$ cat src/rtl/mc_sequencer.sv
// mc_sequencer: multi-cycle control sequencer for the 32-bit, 4-bit-opcode core.
// Steps each instruction through FETCH/DECODE/EXEC/MEM/WB over one shared
// memory port and drives the datapath enables and selects from the state.
module mc_sequencer #(
  parameter int unsigned CNT_W = 32
) (
  input  logic             clk,
  input  logic             rst,
  input  logic [3:0]       opcode_i,
  input  logic [3:0]       funct_i,
  input  logic             alu_zero_i,
  input  logic             mem_ack_i,
  output logic             mem_req_o,
  output logic             mem_we_o,
  output logic             mem_addr_sel_o,
  output logic             ir_en_o,
  output logic             pc_en_o,
  output logic             pc_src_o,
  output logic [1:0]       alu_op_o,
  output logic             alu_src_imm_o,
  output logic             rf_we_o,
  output logic             wb_sel_mem_o,
  output logic             halted_o,
  output logic [CNT_W-1:0] instr_count_o
);

  localparam int unsigned OP_W   = 4;
  localparam int unsigned ALUOP_W = 2;

  localparam logic [OP_W-1:0] OP_NOP = OP_W'(0);
  localparam logic [OP_W-1:0] OP_ALU = OP_W'(1);
  localparam logic [OP_W-1:0] OP_LW  = OP_W'(2);
  localparam logic [OP_W-1:0] OP_SW  = OP_W'(3);
  localparam logic [OP_W-1:0] OP_BEQ = OP_W'(4);

  localparam logic [OP_W-1:0] FN_ADD = OP_W'(0);
  localparam logic [OP_W-1:0] FN_AND = OP_W'(1);

  localparam logic [ALUOP_W-1:0] ALU_ADD = ALUOP_W'(0);
  localparam logic [ALUOP_W-1:0] ALU_AND = ALUOP_W'(1);
  localparam logic [ALUOP_W-1:0] ALU_SUB = ALUOP_W'(2);

  typedef enum logic [2:0] {
    S_FETCH  = 3'd0,
    S_DECODE = 3'd1,
    S_EXEC   = 3'd2,
    S_MEM    = 3'd3,
    S_WB     = 3'd4,
    S_HALT   = 3'd5
  } state_e;

  state_e           state_q, state_d;
  logic             halted_q, halted_d;
  logic [CNT_W-1:0] count_q, count_d;
  logic             retire;
  logic             alu_legal;

  assign alu_legal = (opcode_i == OP_ALU) && ((funct_i == FN_ADD) || (funct_i == FN_AND));

  // State register; reset parks the sequencer at FETCH
  always_ff @(posedge clk) begin
    if (rst) begin
      state_q <= S_FETCH;
    end else begin
      state_q <= state_d;
    end
  end

  // Next-state and retire decode
  always_comb begin
    state_d = state_q;
    retire  = 1'b0;
    unique case (state_q)
      S_FETCH: begin
        if (mem_ack_i) state_d = S_DECODE;
      end
      S_DECODE: begin
        if (opcode_i == OP_NOP) begin
          retire  = 1'b1;
          state_d = S_FETCH;
        end else if (alu_legal || (opcode_i == OP_LW) || (opcode_i == OP_SW) ||
                     (opcode_i == OP_BEQ)) begin
          state_d = S_EXEC;
        end else begin
          state_d = S_HALT;
        end
      end
      S_EXEC: begin
        if (opcode_i == OP_ALU) begin
          state_d = S_WB;
        end else if ((opcode_i == OP_LW) || (opcode_i == OP_SW)) begin
          state_d = S_MEM;
        end else begin
          retire  = 1'b1;
          state_d = S_FETCH;
        end
      end
      S_MEM: begin
        if (mem_ack_i) begin
          if (opcode_i == OP_SW) begin
            retire  = 1'b1;
            state_d = S_FETCH;
          end else begin
            state_d = S_WB;
          end
        end
      end
      S_WB: begin
        retire  = 1'b1;
        state_d = S_FETCH;
      end
      S_HALT: begin
        state_d = S_HALT;
      end
      default: begin
        state_d = S_FETCH;
      end
    endcase
  end

  // Sticky halt flag and retired-instruction counter
  always_comb begin
    halted_d = halted_q | (state_d == S_HALT);
    count_d  = retire ? (count_q + CNT_W'(1)) : count_q;
  end

  // Status registers; cleared by reset
  always_ff @(posedge clk) begin
    if (rst) begin
      halted_q <= 1'b0;
      count_q  <= '0;
    end else begin
      halted_q <= halted_d;
      count_q  <= count_d;
    end
  end

  // Strobe/select decode from state; reset forces every output low immediately
  always_comb begin
    mem_req_o      = 1'b0;
    mem_we_o       = 1'b0;
    mem_addr_sel_o = 1'b0;
    ir_en_o        = 1'b0;
    pc_en_o        = 1'b0;
    pc_src_o       = 1'b0;
    alu_op_o       = ALU_ADD;
    alu_src_imm_o  = 1'b0;
    rf_we_o        = 1'b0;
    wb_sel_mem_o   = 1'b0;
    halted_o       = 1'b0;
    instr_count_o  = '0;
    if (!rst) begin
      halted_o      = halted_q;
      instr_count_o = count_q;
      unique case (state_q)
        S_FETCH: begin
          mem_req_o = 1'b1;
          ir_en_o   = mem_ack_i;
          pc_en_o   = mem_ack_i;
        end
        S_EXEC: begin
          if (opcode_i == OP_ALU) begin
            alu_op_o = (funct_i == FN_AND) ? ALU_AND : ALU_ADD;
          end else if ((opcode_i == OP_LW) || (opcode_i == OP_SW)) begin
            alu_src_imm_o = 1'b1;
          end else if (opcode_i == OP_BEQ) begin
            alu_op_o = ALU_SUB;
            pc_en_o  = alu_zero_i;
            pc_src_o = alu_zero_i;
          end
        end
        S_MEM: begin
          mem_req_o      = 1'b1;
          mem_addr_sel_o = 1'b1;
          mem_we_o       = (opcode_i == OP_SW);
        end
        S_WB: begin
          rf_we_o      = 1'b1;
          wb_sel_mem_o = (opcode_i == OP_LW);
        end
        default: begin
        end
      endcase
    end
  end

endmodule

$ cat config.mk
export PLATFORM = asap7
export DESIGN_NAME = mc_sequencer
export DESIGN_NICKNAME = d
export VERILOG_FILES = /design/src/rtl/mc_sequencer.sv
export SDC_FILE = /design/constraint.sdc
export NUM_CORES = 1
export LEC_CHECK = 0
export BUFFER_PORTS_ARGS = -buffer_cell BUFx2_ASAP7_75t_R
export CAP_MARGIN = 20
export CORE_MARGIN = 1.5
export CORE_UTILIZATION = 60
export CORNER = TC
export DETAILED_ROUTE_END_ITERATION = 8
export GPL_TIMING_DRIVEN = 0
export PLACE_DENSITY = 0.84
export SYNTH_ARGS = -nofsm -noshare
export SYNTH_HDL_FRONTEND = slang
export SYNTH_SLANG_ARGS = --single-unit
$ cat constraint.sdc
# times in ps, capacitances in fF
create_clock -name clk -period 969 [get_ports clk]
set_input_delay 193.8 -clock clk [delete_from_list [all_inputs] [get_ports clk]]
set_output_delay 193.8 -clock clk [all_outputs]
set_load 1 [all_outputs]
==> out/results.ini, run 1 <==
[min_path]
min_path_type = reg -> reg

[placed_design]
placed_cell_area_sq_um = 39.15
gp_congestion = 0.5435
dp_hpwl_um = 539.8
port_buffers = 53

[floorplan]
core-area_sq_um = 54.33
die_w_um = 10.50
core.rowCount = 27
io_pins = 56
die-area_sq_um = 110.1
die_h_um = 10.50
start_util_pct = 62.05

[timing]
clock_skew_ps = 4.280
slew_headroom_pct = 75.76
finalCritPeriodShare_pct = 58.73
setup_viol = 0
max_freq_ghz = 1.757
hold_violations = 0
min_period_ps = 569.1
drv_slew = 0
worst_slew_pin_slew_ps = 77.58
setup_tns_ps = 0
timing.hold.ws_ps = 54.50
rsz0062_at_grt = false

[final_layout]
syn2layout_area_growth_pct = 18.04
final_nets = 359
insertedDiodeCount = 0
fin_util_pct = 73.24
postLayoutCellArea_sq_um = 39.79
drive_gt1_share_pct = 34.58
fillers = 304

[power]
p_leak_nw = 37.71
sw_frac_of_total_pct = 26.39
pwr-share-clk_pct = 30.5
seq_power_share_pct = 55.7
max-vdd-ir-drop_mv = 0.5790
pwr_density_cell_nw_per_um2 = 2032
power.switching_mw = 0.02134
power_frac_comb_pct = 13.8
p_int_mw = 0.05947

[synth]
yosys_warnings = 1
synth_top_area_share_pct = 31.14
syn-cell-area_sq_um = 33.71
synth_fp_nets = 299
synth_top_cell_by_area = DFFHQNx1
avgSynthCellArea_sq_um = 0.1175
synth.distinct_cells = 26
ys_ff_latch = 36
synth.area.top_cells = DFFHQNx1 31%, NOR2x1 11%, OR3x1 7.0%
ys_seq_area_share_pct = 31.14
synthCells = 287

[clock_tree]
cts_setup_buffers = 0
cts_resized = 0
htreeDepth = 2
clk_pin_slew_worst_paths_ps = 31
cts_made_buffers = 5
cts.hold.buffers_added = 0
cts_sinks = 36
root_buffer = BUFx2
clock_path_buffers = 2
cts_tree = done
clock_latency_ps = 52

[worst_setup_path]
critPathArrivalTime_ps = 375
startpoint = rst
cp-endpoint = pc_en_o
crit_path_max_fanout = 8
crit_type = in -> out
slowest_stage = AND4x1
slowest_delay_ps = 36
end_kind = primary output
critPathRequiredTime_ps = 775
cp_cell_sequence = BUFx2 > INVx1 > AND3x1 > AND4x1 > AND2x2 > OR2x2 > BUFx2
regToRegEndpoint = count_q[22]
r2r-start = state_q[1]
cp-start-kind = input port
cpMostUsedCell = BUFx2
ff2ff_path_depth = 7
regToRegSetupSlack_ps = 622

[grt]
grt_pass1_vias = 2511
track_usage_pct = 7.704
overflow = 0
grt_first_pass_wirelength_mm = 1.132
grt_start_max_net_pins = 11

[drt]
drt_iter0_drc = 84
wl_per_cell_um = 1.743
wl_um = 699
vias_per_cell = 6.763
num_vias = 2712
drt-pass1-iter-count = 4
detail-route-antenna-nets = 0
drc_errors = 0

[status]
outcome = complete, no violations

[flow_run]
cap_viol_max_count = 0

## Yosys cell counts, drive strengths merged
cell    count
OAI21      11
AND3       16
XNOR2       4
AND2       16
AOI21       7
AO21       21
DFFHQN     36
OA21        3
AOI211      3
NAND2       7
BUF        19
OA211       1
NOR2       42
NOR3        1
AND4        6
OR4        16
AND5       10
XOR2        5
INV        23
OR3        27
OR2        10
OR5         3
## state kept, by name, summed over array words and instances (netlist names)
| name | count |
|---|---|
| count_q | 32 |
| state_q | 3 |
| halted_q | 1 |
## per-stage QoR
step | setup slack [ps] | cells | power, mW
5_1_grt | 394.8 | 401 | 0.08277
2_1_floorplan | 425.3 | 287 | 0.05542
4_1_cts | 401.1 | 401 | 0.08106
6_report | 399.9 | 401 | 0.08084
3_3_place_gp | 401.2 | 394 | 0.05812
3_5_place_dp | 401.3 | 394 | 0.05817
## worst max-delay path: cells and delay by family
kind | cells | cell delay (ps)
buffers and inverters | 3 | 68
AND/OR/NAND/NOR | 4 | 112
## how the worst min path moves through the flow
stage,start,endpoint,slack (ps),depth (start not counted)
after global placement,halted_q,halted_q,55,1
after floorplan,halted_q,halted_q,54,1
after detailed placement,halted_q,halted_q,56,1
after global routing,halted_q,halted_q,57,1
after CTS,halted_q,halted_q,55,1
final,halted_q,halted_q,55,1
## cells by family (layout without fill, tap and decap cells)
kind of cell	after synthesis	in the layout	share of synthesized area, %
simple gates	154	154	42.26
xor+xnor	9	9	4.282
buf+inv	42	102	7.742
compound gates	46	46	14.58
flops	36	36	31.14
## layout by cell type (no fill, tap or decap), types with 2 or more instances in the layout
| master | Yosys | routed |
|---|---|---|
| AO21x1 | 19 | 19 |
| BUFx3 | 4 | 4 |
| INVx1 | 23 | 23 |
| AND3x1 | 16 | 16 |
| NOR2x1 | 42 | 42 |
| OA21x2 | 3 | 3 |
| NAND2x1 | 7 | 7 |
| AO21x2 | 2 | 2 |
| OR3x1 | 27 | 27 |
| BUFx2 | 12 | 71 |
| BUFx4f | 2 | 2 |
| AOI21x1 | 7 | 7 |
| AND2x2 | 16 | 16 |
| XNOR2x2 | 4 | 4 |
| OR5x1 | 3 | 3 |
| OAI21x1 | 11 | 11 |
| AOI211x1 | 3 | 3 |
| XOR2x2 | 5 | 5 |
| AND4x1 | 6 | 6 |
| OR2x2 | 10 | 10 |
| AND5x1 | 10 | 10 |
| OR4x1 | 16 | 16 |
| DFFHQNx1 | 36 | 36 |
## power by group through the flow
stage          registers [mW]  clock network [mW]  logic (mW)
6_report               0.0450              0.0246      0.0112
5_1_grt                0.0450              0.0260      0.0117
4_1_cts                0.0450              0.0248      0.0112
3_5_place_dp           0.0470                   0      0.0112
3_3_place_gp           0.0470                   0      0.0112
2_1_floorplan          0.0469                   0     0.00852
## area by class of cell
type | instances | area (sq um) | area share, %
clock buffers | 7 | 0.6415 | 1.612
plain buffers | 19 | 1.604 | 4.031
well taps | 54 | 1.575 | 3.957
repair buffers | 53 | 3.864 | 9.711
multi-input cells | 209 | 20.60 | 51.78
inverters | 23 | 1.006 | 2.528
flip-flops and latches | 36 | 10.50 | 26.38
## metal layers
metal / GRT usage, % / vias up / wire length [um]
M3: 15.77 / 169 / 336
M7: 0 / - / 0
M2: 16.53 / 1399 / 263
M5: 1.586 / 0 / 17
M1: - / 1114 / -
M4: 3.359 / 30 / 82
M6: 0 / 0 / 0
Note: power is estimated with default switching activity, not from simulation.
==> run 2: changes to the inputs <==
- ABC_AREA: not set -> 1
- CORE_UTILIZATION: 60 -> 52
- PLACE_DENSITY: 0.84 -> 0.75
- clock period: 969 -> 520 ps (I/O delays scaled with it)
==> run 2 against run 1 <==
Against the previous run:
- hold slack gained 13 ps
- first-iteration DRC count shrank 52%
- routed wire length increased by 30%
- clock power is 81% higher
- total power up 96%
- cell area rose by 32%
- flip-flop and latch count unchanged
- critical path depth shrank 2
- sequential power increased by 88%
- area after synthesis grew 36%
- critical path type unchanged
- largest cell class unchanged
==> out/results.ini, run 2 <==
[synth]
synth_top_area_share_pct = 22.92  ; was 31.14%
synth-simple-area-share_pct = 47.56  ; was 42.26%
yosys.cell_count.top_type = NOR2x1  ; unchanged
netlist_top_cells_count = 96 x NOR2x1, 48 x INVx1, 48 x NAND2x1  ; was 42 x NOR2x1, 36 x DFFHQNx1, 27 x OR3x1
ys_ff_latch = 36  ; unchanged
synth.distinct_cells = 27  ; was 26
avgSynthCellArea_sq_um = 0.1136  ; was 0.1175 sq um
synth_compound_area_share_pct = 17.19  ; was 14.58%
ys_seq_area_share_pct = 22.92  ; was 31.14%
async_flop_share_pct = 0  ; unchanged
yosys_warnings = 1  ; unchanged
syn-cell-area_sq_um = 45.80  ; was 33.71 sq um
synth_ff_type = DFFHQNx1  ; unchanged
synth_top_cell_by_area = DFFHQNx1  ; unchanged
synth_comb_area_leader = simple AND/OR/NAND/NOR gates  ; unchanged
synth-adder-area-share_pct = 0  ; unchanged
synth.area.top_cells = DFFHQNx1 23%, NOR2x1 18%, NAND2x1 9.2%  ; was DFFHQNx1 31%, NOR2x1 11%, OR3x1 7.0%
synth_xor_area_share_pct = 2.483  ; was 4.282%
synthCells = 403  ; was 287
synth_fp_nets = 415  ; was 299

[floorplan]
die-area_sq_um = 153.4  ; was 110.1 sq um
die_w_um = 12.38  ; was 10.50 um
core.rowCount = 34  ; was 27
core-area_sq_um = 85.76  ; was 54.33 sq um
die_h_um = 12.38  ; was 10.50 um
start_util_pct = 53.40  ; was 62.05%
io_pins = 56  ; unchanged

[worst_setup_path]
ff2ff_path_depth = 9  ; was 7
cp_cell_sequence = BUFx2 > BUFx2 > BUFx2 > NOR2x1 > BUFx2  ; was BUFx2 > INVx1 > AND3x1 > AND4x1 > AND2x2 > OR2x2 > BUFx2
cpMostUsedCell = BUFx2  ; unchanged
slowest_delay_ps = 53  ; was 36 ps
crit_type = in -> out  ; unchanged
slowest_stage = BUFx2  ; was AND4x1
crit_path_max_fanout = 10  ; was 8
critPathRequiredTime_ps = 416  ; was 775 ps
regToRegEndpoint = count_q[23]  ; was count_q[22]
r2r-start = state_q[2]  ; was state_q[1]
end_kind = primary output  ; unchanged
regToRegSetupSlack_ps = 224  ; was 622 ps
critPathArrivalTime_ps = 278  ; was 375 ps
cp-start-kind = input port  ; unchanged

[grt]
grt_pass1_vias = 3236  ; was 2,511
track_usage_pct = 7.435  ; was 7.704%
grt_start_max_net_pins = 11  ; unchanged
overflow = 0  ; unchanged
grt_first_pass_wirelength_mm = 1.498  ; was 1.132 mm

[timing]
hold_violations = 0  ; unchanged
setup_tns_ps = 0  ; unchanged
rsz0062_at_grt = false  ; unchanged
worst_slew_pin_slew_ps = 78.56  ; was 77.58 ps
max_freq_ghz = 2.617
drv_slew = 0  ; unchanged
min_period_ps = 382.1
timing.hold.ws_ps = 67.38  ; was 54.50 ps
finalCritPeriodShare_pct = 73.49
slew_headroom_pct = 75.45  ; was 75.76%
setup_viol = 0  ; unchanged
clock_skew_ps = 5.995  ; was 4.280 ps

[final_layout]
final_nets = 476  ; was 359
regMostFlops = count_q  ; unchanged
fin_cells = 533  ; was 401
mostFrequentLayoutCells = 96 x NOR2x1, 73 x BUFx2, 48 x INVx1, 48 x NAND2x1, 36 x DFFHQNx1  ; was 71 x BUFx2, 42 x NOR2x1, 36 x DFFHQNx1
largestRegisters = count_q (32), state_q (3), halted_q (1)  ; unchanged
fillers = 500  ; was 304
drive_gt1_share_pct = 27.74  ; was 34.58%
largest_reg_flops = 32  ; unchanged
layout_commonest_cell = NOR2x1  ; was BUFx2
syn2layout_area_growth_pct = 14.29  ; was 18.04%
insertedDiodeCount = 0  ; unchanged

[flow_run]
cap_viol_max_count = 0  ; unchanged

[drt]
vias_per_cell = 6.278  ; was 6.763
detail-route-antenna-nets = 0  ; unchanged
wl_m2_um = 380  ; was 263 um
wl_um = 909  ; was 699 um
wl_m3_um = 438  ; was 336 um
drc_errors = 0  ; unchanged
drt-pass1-iter-count = 2  ; was 4
num_vias = 3346  ; was 2,712
drt_iter0_drc = 40  ; was 84
wl_per_cell_um = 1.705  ; was 1.743 um
m4_wirelength_um = 69  ; was 82 um

[placed_design]
gp_congestion = 0.5747  ; was 0.5435
dp_hpwl_um = 730.8  ; was 539.8 um
port_buffers = 54  ; was 53
dp_cells = 525  ; was 394

[clock_tree]
cts_made_buffers = 5  ; unchanged
clk_pin_slew_worst_paths_ps = 35  ; was 31 ps
cts_setup_buffers = 0  ; unchanged
root_buffer = BUFx2  ; unchanged
cts_resized = 0  ; unchanged
cts_sinks = 36  ; unchanged
cts_tree = done  ; unchanged
clock_path_buffers = 2  ; unchanged
clock_latency_ps = 54  ; was 52 ps
htreeDepth = 2  ; unchanged
cts.hold.buffers_added = 0  ; unchanged

[min_path]
holdPathStages = 2  ; was 1
min_path_type = reg -> reg  ; unchanged
hold_start = count_q[14]  ; was halted_q
whs_endpoint = count_q[14]  ; was halted_q

[status]
outcome = complete, no violations  ; unchanged

[power]
max-vdd-ir-drop_mv = 1.122  ; was 0.5790 mV
p_total_mw = 0.1586  ; was 0.08084 mW
pwr_density_cell_nw_per_um2 = 3031  ; was 2032 nW/um^2
p_leak_nw = 45.77  ; was 37.71 nW

==> run 2: cell count changes after synthesis, moves of 11 or more <==
cell     before  now
NAND3x1       0   11
NAND2x1       7   48
NOR3x1        1   15
NOR2x1       42   96
OR4x1        16    0
OAI21x1      11   24
AOI21x1       7   28
INVx1        23   48
AO21x1       19    5
OR3x1        27    2
==> run 2: worst max path at each step <==
stage / slack [ps] / from / to
after floorplan: 181 / rst / instr_count_o[13]
after global placement: 136 / rst / instr_count_o[20]
after detailed placement: 137 / rst / instr_count_o[17]
after CTS: 137 / rst / instr_count_o[20]
after global routing: 127 / state_q[1] / pc_en_o
final: 138 / rst / instr_count_o[17]
==> run 2: cell type report <==
type	instances	area [sq um]	share of cell area [%]
sequential	36	10.50	20.06
clock buffer	8	0.6269	1.198
tap	68	1.983	3.788
timing repair buffer	54	3.937	7.521
buffer	20	2.158	4.123
inverter	52	2.347	4.485
multi-input combinational	295	30.79	58.83
==> run 2: power breakdown <==
group | switching, mW | internal [mW]
combinational | 0.0193 | 0.0100
clock | 0.0275 | 0.0170
sequential | 0.00172 | 0.0830
==> run 2: kinds of logic after synthesis <==
family	Yosys count
buffers and inverters	72
xor gates and xnor gates	7
and+or+nand+nor	219
DFF	36
AOI/OAI and AO/OA	69
==> run 2: worst max-delay path, delay by kind of cell <==
kind	cells	cell delay [ps]
buffers and inverters	4	151
and+or+nand+nor	1	18
==> run 2: routing by layer <==
layer / vias up / share of wire, % / track usage, %
M7: - / 0 / 0
M1: 1380 / - / -
M4: 32 / 7.6 / 2.357
M3: 150 / 48 / 15.55
M6: 0 / 0 / 0
M5: 0 / 2.3 / 1.402
M2: 1784 / 42 / 16.64
==> run 2: metrics by stage <==
stage / cell area (sq um) / util (%) / setup slack, ps
after floorplan: 45.80 / - / 180.5
after detailed placement: 51.72 / 60.30 / 137.2
after global routing: 52.34 / 61.03 / 126.7
after global placement: 51.72 / 60.30 / 136.1
after CTS: 52.34 / 61.03 / 137.1
final: 52.34 / 61.03 / 137.9
==> run 3: changes to the inputs <==
- clock period: 520 -> 320 ps (I/O delays scaled with it)
==> run 3 against run 2 <==
Against the previous run:
- non-clock buffer count is 10 higher
- critical endpoint is now mem_we_o
- clock power is 61% higher
- highest routed layer unchanged
- global-route usage is essentially flat
==> out/results.ini, run 3 (synthesized netlist as in run 2, its figures left out) <==
[status]
outcome = complete, no violations  ; unchanged

[drt]
detail-route-antenna-nets = 0  ; unchanged
drt_iter0_drc = 39  ; was 40
vias_per_cell = 6.243  ; was 6.278
wl_per_cell_um = 1.696  ; was 1.705 um
drc_errors = 0  ; unchanged
drt-pass1-iter-count = 2  ; unchanged
wl_um = 921  ; was 909 um
num_vias = 3390  ; was 3,346

[clock_tree]
cts_tree = done  ; unchanged
clock_latency_ps = 53  ; was 54 ps
clk_pin_slew_worst_paths_ps = 32  ; was 35 ps
cts_made_buffers = 5  ; unchanged
clock_path_buffers = 2  ; unchanged
htreeDepth = 2  ; unchanged
cts.hold.buffers_added = 0  ; unchanged
root_buffer = BUFx2  ; unchanged
cts_sinks = 36  ; unchanged

[worst_setup_path]
crit_type = reg -> out  ; was in -> out
cp-endpoint = mem_we_o  ; was instr_count_o[17]
cp-start-kind = flop  ; was input port
regToRegEndpoint = count_q[23]  ; unchanged
regToRegSetupSlack_ps = 25  ; was 224 ps
critPathArrivalTime_ps = 247  ; was 278 ps
critPathRequiredTime_ps = 256  ; was 416 ps
ff2ff_path_depth = 9  ; unchanged
crit_path_max_fanout = 5  ; was 10
r2r-start = state_q[2]  ; unchanged
slowest_delay_ps = 70  ; was 53 ps
cp_cell_sequence = BUFx4f > OR3x1 > NOR2x1 > AND2x2 > BUFx2  ; was BUFx2 > BUFx2 > BUFx2 > NOR2x1 > BUFx2
end_kind = primary output  ; unchanged
slowest_stage = DFFHQNx2  ; was BUFx2
startpoint = state_q[1]  ; was rst

[timing]
timing.final.ws_setup_ps = 9.354  ; was 137.9 ps
worst_slew_pin_slew_ps = 78.63  ; was 78.56 ps
slew_headroom_pct = 75.43  ; was 75.45%
setup_viol = 0  ; unchanged
max_freq_ghz = 3.219
clock_skew_ps = 5.306  ; was 5.995 ps
hold_violations = 0  ; unchanged
finalCritPeriodShare_pct = 97.08
drv_slew = 0  ; unchanged
timing.hold.ws_ps = 43.59  ; was 67.38 ps
min_period_ps = 310.6

[grt]
overflow = 0  ; unchanged
grt_start_max_net_pins = 11  ; unchanged
track_usage_pct = 7.458  ; was 7.435%
grt_pass1_vias = 3251  ; was 3,236
grt_first_pass_wirelength_mm = 1.503  ; was 1.498 mm

[power]
max-vdd-ir-drop_mv = 1.825  ; was 1.122 mV
p_total_mw = 0.2617  ; was 0.1586 mW
pwr_density_cell_nw_per_um2 = 4899  ; was 3031 nW/um^2
p_leak_nw = 47.85  ; was 45.77 nW

[placed_design]
gp_congestion = 0.5747  ; unchanged
dp_cells = 525  ; unchanged
port_buffers = 54  ; unchanged
dpl_worst_slack_ps = 17.25  ; was 137.2 ps
dp_hpwl_um = 730.8  ; unchanged

[final_layout]
final_nets = 486  ; was 476
insertedDiodeCount = 0  ; unchanged
layout_commonest_cell = NOR2x1  ; unchanged
regMostFlops = count_q  ; unchanged
largest_reg_flops = 32  ; unchanged
syn2layout_area_growth_pct = 16.65  ; was 14.29%
fin_cells = 543  ; was 533
largestRegisters = count_q (32), state_q (3), halted_q (1)  ; unchanged
mostFrequentLayoutCells = 96 x NOR2x1, 73 x BUFx2, 48 x NAND2x1  ; was 96 x NOR2x1, 73 x BUFx2, 48 x INVx1, 48 x NAND2x1, 36 x DFFHQNx1
drive_gt1_share_pct = 30.11  ; was 27.74%
fin_util_pct = 62.29  ; was 61.03%

[floorplan]
core-area_sq_um = 85.76  ; unchanged
core.rowCount = 34  ; unchanged
die_h_um = 12.38  ; unchanged
die-area_sq_um = 153.4  ; unchanged
die_w_um = 12.38  ; unchanged
start_util_pct = 53.40  ; unchanged
io_pins = 56  ; unchanged

[flow_run]
cap_viol_max_count = 0  ; unchanged

[min_path]
min_path_type = in -> reg  ; was reg -> reg

[run 3: cell types whose count changed in the layout (fill, tap and decap cells not counted)]
cell	change
AND3x1	-1
BUFx3	+9
NAND3x2	+1
DFFHQNx1	-1
BUFx4f	+1
AND3x2	+1
DFFHQNx2	+1
INVx2	+1
INVx1	-1
NAND3x1	-1
[run 3: metal layers]
| metal | GRT usage, % | up-vias | wire length [um] |
|---|---|---|---|
| M7 | 0 | - | 0 |
| M6 | 0 | 0 | 0 |
| M5 | 1.402 | 0 | 21 |
| M4 | 2.357 | 34 | 72 |
| M3 | 15.65 | 155 | 446 |
| M2 | 16.64 | 1803 | 381 |
| M1 | - | 1398 | - |
[run 3: critical path: cells and delay by family (launching register included)]
family / cells / cell delay, ps
DFF: 1 / 70
buffers and inverters: 2 / 46
and+or+nand+nor: 3 / 78
[run 3: cell type report]
class                      count  area, sq um
fill                         498        32.34
multi-input combinational    295        30.94
sequential                    36        10.51
timing repair buffer          64        4.841
inverter                      52        2.362
buffer                        20        2.158
tap                           68        1.983
clock buffer                   8       0.6269
[run 3: how the worst min path moves through the flow]
stage | start | endpoint | slack, ps | depth (start not counted)
after CTS | mem_ack_i | state_q[1] | 42 | 3
final | mem_ack_i | state_q[1] | 44 | 3
after global placement | count_q[14] | count_q[14] | 68 | 2
after floorplan | count_q[14] | count_q[14] | 67 | 2
after global routing | mem_ack_i | state_q[1] | 42 | 3
after detailed placement | count_q[14] | count_q[14] | 68 | 2
[run 3: through the flow]
| step | TNS [ps] | cell area (sq um) |
|---|---|---|
| floorplan | 0 | 45.80 |
| global placement | 0 | 51.72 |
| detailed placement | 0 | 51.72 |
| CTS | 0 | 52.62 |
| global route | -0.6445 | 53.42 |
| finish | 0 | 53.42 |
[run 3: power breakdown]
group	internal [mW]	switching, mW	total [mW]
logic	0.0195	0.0339	0.0534
clock network	0.0277	0.0442	0.0718
registers	0.135	0.00161	0.136
[run 3: repair_timing]
item                                    in CTS  in global routing
gates resized for setup                      1                  4
endpoints found under the setup margin       3                  2
pin swaps                                    0                  1
setup buffers                                3                  7
